`src/rtl/pipe_pkg.sv`:
```
// Shared types and constants for the pipeline hazard logic.
package pipe_pkg;

  typedef enum logic [1:0] {
    FWD_RF = 2'b00,
    FWD_W  = 2'b01,
    FWD_M  = 2'b10
  } fwd_sel_t;

  typedef enum logic [1:0] {
    IDLE,
    WAIT,
    ERR
  } mem_state_t;

  localparam logic [4:0] REG_X0 = 5'd0;

endpackage

```
`src/rtl/forward_unit.sv`:
```
// Operand-forward select for one source register in E; M beats W, x0 never forwards.
module forward_unit
  import pipe_pkg::*;
(
  input  logic [4:0] rs,
  input  logic [4:0] waddr_m,
  input  logic       reg_wr_m,
  input  logic [4:0] waddr_w,
  input  logic       reg_wr_w,
  output fwd_sel_t   sel
);

  always_comb begin
    // NOTE: default first so every path assigns sel and no latch is inferred.
    sel = FWD_RF;
    if (reg_wr_m && waddr_m != REG_X0 && waddr_m == rs) begin
      sel = FWD_M;
    end else if (reg_wr_w && waddr_w != REG_X0 && waddr_w == rs) begin
      sel = FWD_W;
    end
  end

endmodule

```
`src/rtl/hazard_controller.sv`:
```
// Stall/flush/forward sequencer for the 5-stage pipeline, with data-memory
// handshake, timeout and stall/flush performance counters.
module hazard_controller
  import pipe_pkg::*;
#(
  parameter int MEM_TIMEOUT = 16,
  parameter int CNT_W       = 32
) (
  input  logic             clk,
  input  logic             rst,
  input  logic [4:0]       rs1D,
  input  logic [4:0]       rs2D,
  input  logic [4:0]       rs1E,
  input  logic [4:0]       rs2E,
  input  logic [4:0]       waddrE,
  input  logic [4:0]       waddrM,
  input  logic [4:0]       waddrW,
  input  logic             reg_wrE,
  input  logic             reg_wrM,
  input  logic             reg_wrW,
  input  logic             loadE,
  input  logic             pc_srcE,
  input  logic             mem_reqM,
  input  logic             dmem_ack,
  output logic             dmem_req,
  output logic             StallF,
  output logic             StallD,
  output logic             StallE,
  output logic             StallM,
  output logic             StallW,
  output logic             FlushD,
  output logic             FlushE,
  output logic [1:0]       ForwardAE,
  output logic [1:0]       ForwardBE,
  output logic             mem_err,
  output logic [CNT_W-1:0] stall_cnt,
  output logic [CNT_W-1:0] flush_cnt
);

  localparam logic [7:0] TIMEOUT = 8'(MEM_TIMEOUT);

  mem_state_t state, state_nxt;
  logic [7:0] wait_cnt, wait_cnt_nxt;
  logic       mstall;
  logic       lu;
  logic       any_stall;
  logic       any_flush;
  fwd_sel_t   fwd_a, fwd_b;

  forward_unit u_fwd_a (
    .rs       (rs1E),
    .waddr_m  (waddrM),
    .reg_wr_m (reg_wrM),
    .waddr_w  (waddrW),
    .reg_wr_w (reg_wrW),
    .sel      (fwd_a)
  );

  forward_unit u_fwd_b (
    .rs       (rs2E),
    .waddr_m  (waddrM),
    .reg_wr_m (reg_wrM),
    .waddr_w  (waddrW),
    .reg_wr_w (reg_wrW),
    .sel      (fwd_b)
  );

  assign ForwardAE = fwd_a;
  assign ForwardBE = fwd_b;

  // reg_wrE only qualifies ALU results, which forwarding covers; a load in E cannot.
  assign lu = loadE && (waddrE != REG_X0) && ((waddrE == rs1D) || (waddrE == rs2D));

  always_ff @(posedge clk or posedge rst) begin
    // NOTE: non-blocking so every register samples pre-edge values regardless of block order.
    if (rst) begin
      state    <= IDLE;
      wait_cnt <= 8'd0;
    end else begin
      state    <= state_nxt;
      wait_cnt <= wait_cnt_nxt;
    end
  end

  always_comb begin
    state_nxt    = state;
    wait_cnt_nxt = wait_cnt;
    // rst gates the request so it drops the moment reset asserts, not at the next edge.
    dmem_req     = 1'b0;
    case (state)
      IDLE: begin
        dmem_req = mem_reqM && !rst;
        if (mem_reqM && !dmem_ack) begin
          state_nxt    = WAIT;
          wait_cnt_nxt = 8'd1;
        end
      end
      WAIT: begin
        dmem_req = !rst;
        if (dmem_ack) begin
          state_nxt    = IDLE;
          wait_cnt_nxt = 8'd0;
        end else if (wait_cnt == TIMEOUT) begin
          state_nxt = ERR;
        end else begin
          wait_cnt_nxt = wait_cnt + 8'd1;
        end
      end
      ERR:     state_nxt = ERR;
      default: state_nxt = IDLE;
    endcase
  end

  assign mstall  = (dmem_req && !dmem_ack) || (state == ERR);
  assign mem_err = (state == ERR);

  // A frozen pipeline keeps pc_srcE and lu stable, so deferring them loses nothing.
  always_comb begin
    StallF = 1'b0;
    StallD = 1'b0;
    StallE = 1'b0;
    StallM = 1'b0;
    StallW = 1'b0;
    FlushD = 1'b0;
    FlushE = 1'b0;
    if (mstall) begin
      StallF = 1'b1;
      StallD = 1'b1;
      StallE = 1'b1;
      StallM = 1'b1;
      StallW = 1'b1;
    end else if (pc_srcE) begin
      FlushD = 1'b1;
      FlushE = 1'b1;
    end else if (lu) begin
      StallF = 1'b1;
      StallD = 1'b1;
      FlushE = 1'b1;
    end
  end

  assign any_stall = StallF | StallD | StallE | StallM | StallW;
  assign any_flush = FlushD | FlushE;

  always_ff @(posedge clk or posedge rst) begin
    if (rst) begin
      stall_cnt <= '0;
      flush_cnt <= '0;
    end else begin
      if (any_stall) stall_cnt <= stall_cnt + CNT_W'(1);
      if (any_flush) flush_cnt <= flush_cnt + CNT_W'(1);
    end
  end

endmodule

```
`config.mk`:
```
export PLATFORM = ihp-sg13g2
export DESIGN_NAME = hazard_controller
export DESIGN_NICKNAME = d
export VERILOG_FILES = /design/src/rtl/pipe_pkg.sv /design/src/rtl/forward_unit.sv /design/src/rtl/hazard_controller.sv
export SDC_FILE = /design/constraint.sdc
export NUM_CORES = 1
export LEC_CHECK = 0
export ABC_AREA = 1
export ABC_CLOCK_PERIOD_IN_PS = 2200
export BUFFER_PORTS_ARGS = -buffer_cell sg13g2_buf_2
export CAP_MARGIN = 15
export CORE_UTILIZATION = 47
export DETAILED_ROUTE_END_ITERATION = 7
export GPL_TIMING_DRIVEN = 0
export HOLD_SLACK_MARGIN = 0.06
export PLACE_DENSITY = 0.76
export SYNTH_ARGS = -nofsm -noshare
export SYNTH_HDL_FRONTEND = slang
export SYNTH_SLANG_ARGS = --single-unit
```
`constraint.sdc`:
```
create_clock -name clk -period 2.2 [get_ports clk]
set_input_delay 0.33 -clock clk [delete_from_list [all_inputs] [get_ports clk]]
set_output_delay 0.33 -clock clk [all_outputs]
set_load 0.02 [all_outputs]
```
**Yosys cells after proc, flatten, opt, wreduce, memory -nomap -nowiden**

Cells that the tools add are included.

- Shift-type cells: 0
- Bitwise gates (word level): 4
- Reduce and logical (&&, ||, !) cells: 22
- Add/subtract/negate cells: 3
- Order comparisons: 0
- $mul: 0
- Equal/unequal tests: 12
- Div/mod/pow operators: 0
- Mux-type cells: 21

Operators by type and width:

| kind | number |
|---|---|
| 32-bit by 1-bit adder with 32-bit output, second input constant | 2 |
| 5-bit == test | 6 |
| 8-bit two-way mux | 3 |
| 8-bit one-hot mux with 2 select lines | 1 |
| 5-bit nonzero test | 3 |
| 1-bit logical AND | 11 |
| 1-bit two-way mux | 10 |
| 2-bit two-way mux | 5 |
| 8-bit by 1-bit adder with 8-bit output, second input constant | 1 |
| 8-bit by 5-bit == test with 1-bit output, second input constant | 1 |
| 3-bit inequality test, second input constant | 2 |
| 2-bit one-hot mux with 3 select lines | 1 |
| 1-bit OR | 4 |
| 3-bit AND reduction | 1 |
| 2-bit by 1-bit == test with 1-bit output, second input constant | 1 |
| 2-bit == test, second input constant | 1 |
| 1-bit logical NOT | 2 |
| 2-bit logical NOT | 1 |
| 1-bit logical OR | 2 |
| 2-bit inequality test, second input constant | 1 |
| 1-bit one-hot mux with 2 select lines | 1 |
| 2-bit AND reduction | 1 |
| 2-bit nonzero test | 1 |

- ROM bits: 0
- Output and inout port bits: 77
- Bits in latches: 0
- Logic and storage cells: 66
- Bits in registers: 74
- Memories: 0
- Bits of input ports: 44
- Memory bits (writable): 0

**Depth between registers and ports, before layout**

- Depth after elaboration: 9
- Mapped depth: 13
- Depth with buffers taken out: 13

**Cells and area by module**

From an unflattened synthesis, not the netlist that was laid out.

- Cell total of the unflattened synthesis: 480
- Area total of the unflattened synthesis: 7284.7 µm²

By module, submodules not included:

| module | cells an instance | times used | area each (µm²) | sequential area each (µm²) |
|---|---|---|---|---|
| hazard_controller | 392 | 1 | 6562.7 | 3625.2 |
| forward_unit | 44 | 2 | 361.0 | 0.0 |

**Worst setup path before layout**

Ideal clock, no wire load.

- Path type: input to register
- Start: in mem_reqM
- End: reg flush_cnt[21]
- Required time: 2.079 ns
- Library setup time: 0.121 ns
- Buffers on the path: 1
- Slack: 0.434 ns
- Arrival time: 1.644 ns
- Stages on the path: 12
- Cells stage by stage: nor2_1 > nor3_1 > a21oi_1 > inv_1 > nor2_1 > inv_1 > nand2_1 > buf_1 > nand2_1 > nor2_1 > a21oi_1 > nor2_1

- Cells in the longest elaborated chain, start to end: 6
- Elaborated cells between the ends (all ways): 7
- Those cells by class: mux (3); bitwise (1); reduce/logical (3)

RTL lines:

| what | line | text |
|---|---|---|
| start: declaration | hazard_controller.sv:23 | `input logic mem_reqM,` |
| 1-bit logical AND | hazard_controller.sv:92 | `dmem_req = mem_reqM && !rst;` |
| 1-bit one-hot mux with 2 select lines | hazard_controller.sv:90 | `case (state)` |
| net dmem_req | hazard_controller.sv:25 | `output logic dmem_req,` |
| 1-bit logical AND | hazard_controller.sv:114 | `assign mstall = (dmem_req && !dmem_ack) \|\| (state == ERR);` |
| 1-bit logical OR | hazard_controller.sv:114 |  |
| 1-bit two-way mux | hazard_controller.sv:126 | `if (mstall) begin` |
| net FlushD | hazard_controller.sv:31 | `output logic FlushD,` |
| 1-bit OR | hazard_controller.sv:143 | `assign any_flush = FlushD \| FlushE;` |
| end signal: assignment | hazard_controller.sv:151 | `if (any_flush) flush_cnt <= flush_cnt + CNT_W'(1);` |
| end: declaration | hazard_controller.sv:37 | `output logic [CNT_W-1:0] flush_cnt` |

The timed path passes the listed nets, and every way through them passes these cells.
A chain may end at the register's enable or synchronous reset.

**Worst setup path in the final report**

- Start: reg stall_cnt[1]
- End: reg stall_cnt[31]

- Cells in the longest elaborated chain, start to end: 1

RTL lines:

| what | line | text |
|---|---|---|
| start: declaration | hazard_controller.sv:36 | `output logic [CNT_W-1:0] stall_cnt,` |
| start signal: assignment | hazard_controller.sv:150 | `if (any_stall) stall_cnt <= stall_cnt + CNT_W'(1);` |
| 32-bit by 1-bit adder with 32-bit output | hazard_controller.sv:150 |  |

No other way between the ends.

==> impl_metrics.toml <==
[status]
status = "finished, violations left"
violations = "max-fanout violations"

[yosys]
post_synth_instance_area_um2 = 6740
synth_seq_cells = 74
synth_cell_type_count = 24
synth_warnings = 1
synth.avg_cell_area_um2 = 17.1
netlist_instances = 394
synth_fp_nets = 438
seq_area_frac_synth = 0.538

[clock_tree]
postCtsHoldBufs = 0
clkSlewWorstSetupHoldPaths_ns = 0.03
cts_resized = 0
tritoncts_clock_tree = "built"
clock-sinks = 74
clockBufferDepth = 2
cts_post_setup_buffers_inserted = 0
root_buffer_cell = "sg13g2_buf_4"
h-tree-depth = 4
skew_pair_late_insertion_delay_ns = 0.33
cts-buffers-inserted = 17

[run]
drv.max_cap_violation_count = 0

[placement]
gp_weighted_congestion = 0.496
port_buffers = 119
dpl.hpwl_um = 10700

[critical_path]
setup.reg_to_reg.worst_slack_ns = 0.35
path_class = "flip-flop to flip-flop"
worst_path_largest_cell_delay_ns = 0.30
timing.critical_path.to_type = "flip-flop"
crit_chain = "inv_4 -> nor3_2 -> nand4_1 -> nor4_2 -> nand3_1 -> nor3_2 -> nand4_1 -> xnor2_1"
timing.rr.end = "stall_cnt[31]$_DFFE_PP0P_"
timing.critical_path.to = "stall_cnt[31]$_DFFE_PP0P_"
worstPathArrival_ns = 2.06
type_of_element_launching_the_critical_path = "flip-flop"
worst-path-max-fanout = 6
cp.required_ns = 2.41
critical_path_slowest_stage_cell = "sg13g2_nand3_1"
critical_path.reg2reg.startpoint = "stall_cnt[1]$_DFFE_PP0P_"
crit_path_start = "stall_cnt[1]$_DFFE_PP0P_"
rr_worst_depth = 8

[sta]
clock_skew_ns = 0.00470
fanout_violations = 1
max_slew_margin_vs_limit = 0.893
actual_slew_at_the_worst_max_slew_pin_ns = 0.268
finalSetupViolCount = 0
timing.setup.tns_ns = 0
finalCriticalPeriod_ns = 1.85
report.final.slew_viol_count = 0
final-hold-violation-count = 0
max_fclk_ghz = 0.540
final.period_utilization = 0.842
rsz_0062_raised_after_global_routing = "no"
fin_worst_hold_slack_ns = 0.259

[cells_and_area]
p_r_area_growth_vs_syn_pct = 24.0
final_common_cell = "sg13g2_buf_2"
fin_util = 0.599
ff_latch_area_um2 = 3630
mostFrequentLayoutCells = "119 x sg13g2_buf_2, 74 x sg13g2_dfrbpq_1, 53 x sg13g2_xnor2_1"
layout-drive-gt1-share = 0.261
number_of_nets_in_the_layout = 592
multiInputGateArea_um2 = 2820
fill_cells = 750
number_of_antenna_diodes = 0

[power]
power-per-cell-area_nw_per_um2 = 441
power_leakage_uw = 0.397
ir_worst_vdd_mv = 7.17

[floorplanning]
dieHeight_um = 155
placementRows = 31
die-area_um2 = 23900
core_region_area_um2 = 13900
n_tap_cell = 0
dieWidth_um = 155
effective_utilization_at_floorplan = 0.483
floorplan.io_pins = 121

[global_routing]
globalRoute.totalOverflow = 0
grt_antenna_before_repair = 0
grt_start_max_net_pins = 17
grt_pass1_vias = 3138
grt_use_total = 0.0759
grt_pass1_wl_um = 20600

[routing]
via_density = 5.46
drt_first_pass_iters = 4
detail_route.drc_violations = 0
postRouteAntennaNets = 0
routed-via-count = 3015
wl_per_cell_um = 23.7
first_iter_violations = 149
total_wirelength_um = 13100

[hold_path]
min_path_type = "input pin to flip-flop"
[critical path, delay by kind of cell (launching register included)]
kind | cells | cell delay [ns]
DFF | 1 | 0.25
buffers and inverters | 1 | 0.05
xor gates and xnor gates | 1 | 0.13
and+or+nand+nor | 6 | 1.32
[power by group]
part,switching [uW],total [uW],internal (uW)
sequential,107,2120,2020
clock,363,919,555
combinational,384,642,258
total,854,3680,2830
[worst min path at each step]
stage	start	end	slack (ns)	cells past startpoint
finish	dmem_ack	wait_cnt[0]$_DFFE_PP0P_	0.26	4
global route	dmem_ack	wait_cnt[0]$_DFFE_PP0P_	0.24	4
CTS	dmem_ack	wait_cnt[0]$_DFFE_PP0P_	0.25	4
global placement	stall_cnt[31]$_DFFE_PP0P_	stall_cnt[31]$_DFFE_PP0P_	0.27	1
detailed placement	flush_cnt[31]$_DFFE_PP0P_	flush_cnt[31]$_DFFE_PP0P_	0.27	1
floorplan	wait_cnt[2]$_DFFE_PP0P_	wait_cnt[2]$_DFFE_PP0P_	0.29	2
[per-layer routing]
metal | global-route usage | wire length [um] | up-vias
Metal5 | 0 | 2 | -
Metal4 | 0 | 224 | 3
Metal3 | 0.106 | 5190 | 41
Metal2 | 0.210 | 7650 | 1327
Metal1 | - | - | 1644
[registers in the layout, summed over array words and instances, names as in the netlist]
signal,cells
flush_cnt,32
stall_cnt,32
wait_cnt,8
state,2
[cell families (layout without fill, tap and decap cells)]
logic type | after synthesis | after routing | share of synthesized area
simple gates | 165 | 165 | 0.217
xor+xnor | 77 | 77 | 0.166
flops | 74 | 74 | 0.538
buf+inv | 52 | 210 | 0.0444
compound gates | 26 | 26 | 0.0350
[layout make-up]
class / instances / area share
flip-flops and latches: 74 / 0.434
multi-input cells: 268 / 0.337
repair buffers: 135 / 0.143
clock buffers: 17 / 0.0469
inverters: 47 / 0.0315
plain buffers: 5 / 0.00434
clock inverters: 6 / 0.00391
[Yosys cell counts, drive strengths merged]
cell type / number / share of area
o21ai: 5 / 0.0067
nand2b: 1 / 0.0013
xnor2: 53 / 0.11
inv: 47 / 0.039
buf: 5 / 0.0054
dfrbpq: 74 / 0.54
and2: 7 / 0.0094
nor2: 37 / 0.040
nor2b: 16 / 0.022
xor2: 24 / 0.052
or4: 1 / 0.0022
nor3: 18 / 0.027
and3: 5 / 0.0094
nand4: 8 / 0.013
nand2: 34 / 0.037
nor4: 9 / 0.016
nand3: 29 / 0.039
a21oi: 21 / 0.028
[stage by stage]
step / instance area, um2 / std cells / setup slack [ns] / total power [uW]
after detailed placement: 7940 / 529 / 0.304 / 2790
after global routing: 8360 / 552 / 0.104 / 3850
final: 8360 / 552 / 0.347 / 3680
after CTS: 8360 / 552 / 0.294 / 3710
after global placement: 7820 / 513 / -0.172 / 2760
after floorplan: 6740 / 394 / 0.374 / 2520
(Power assumes the default switching activity.)
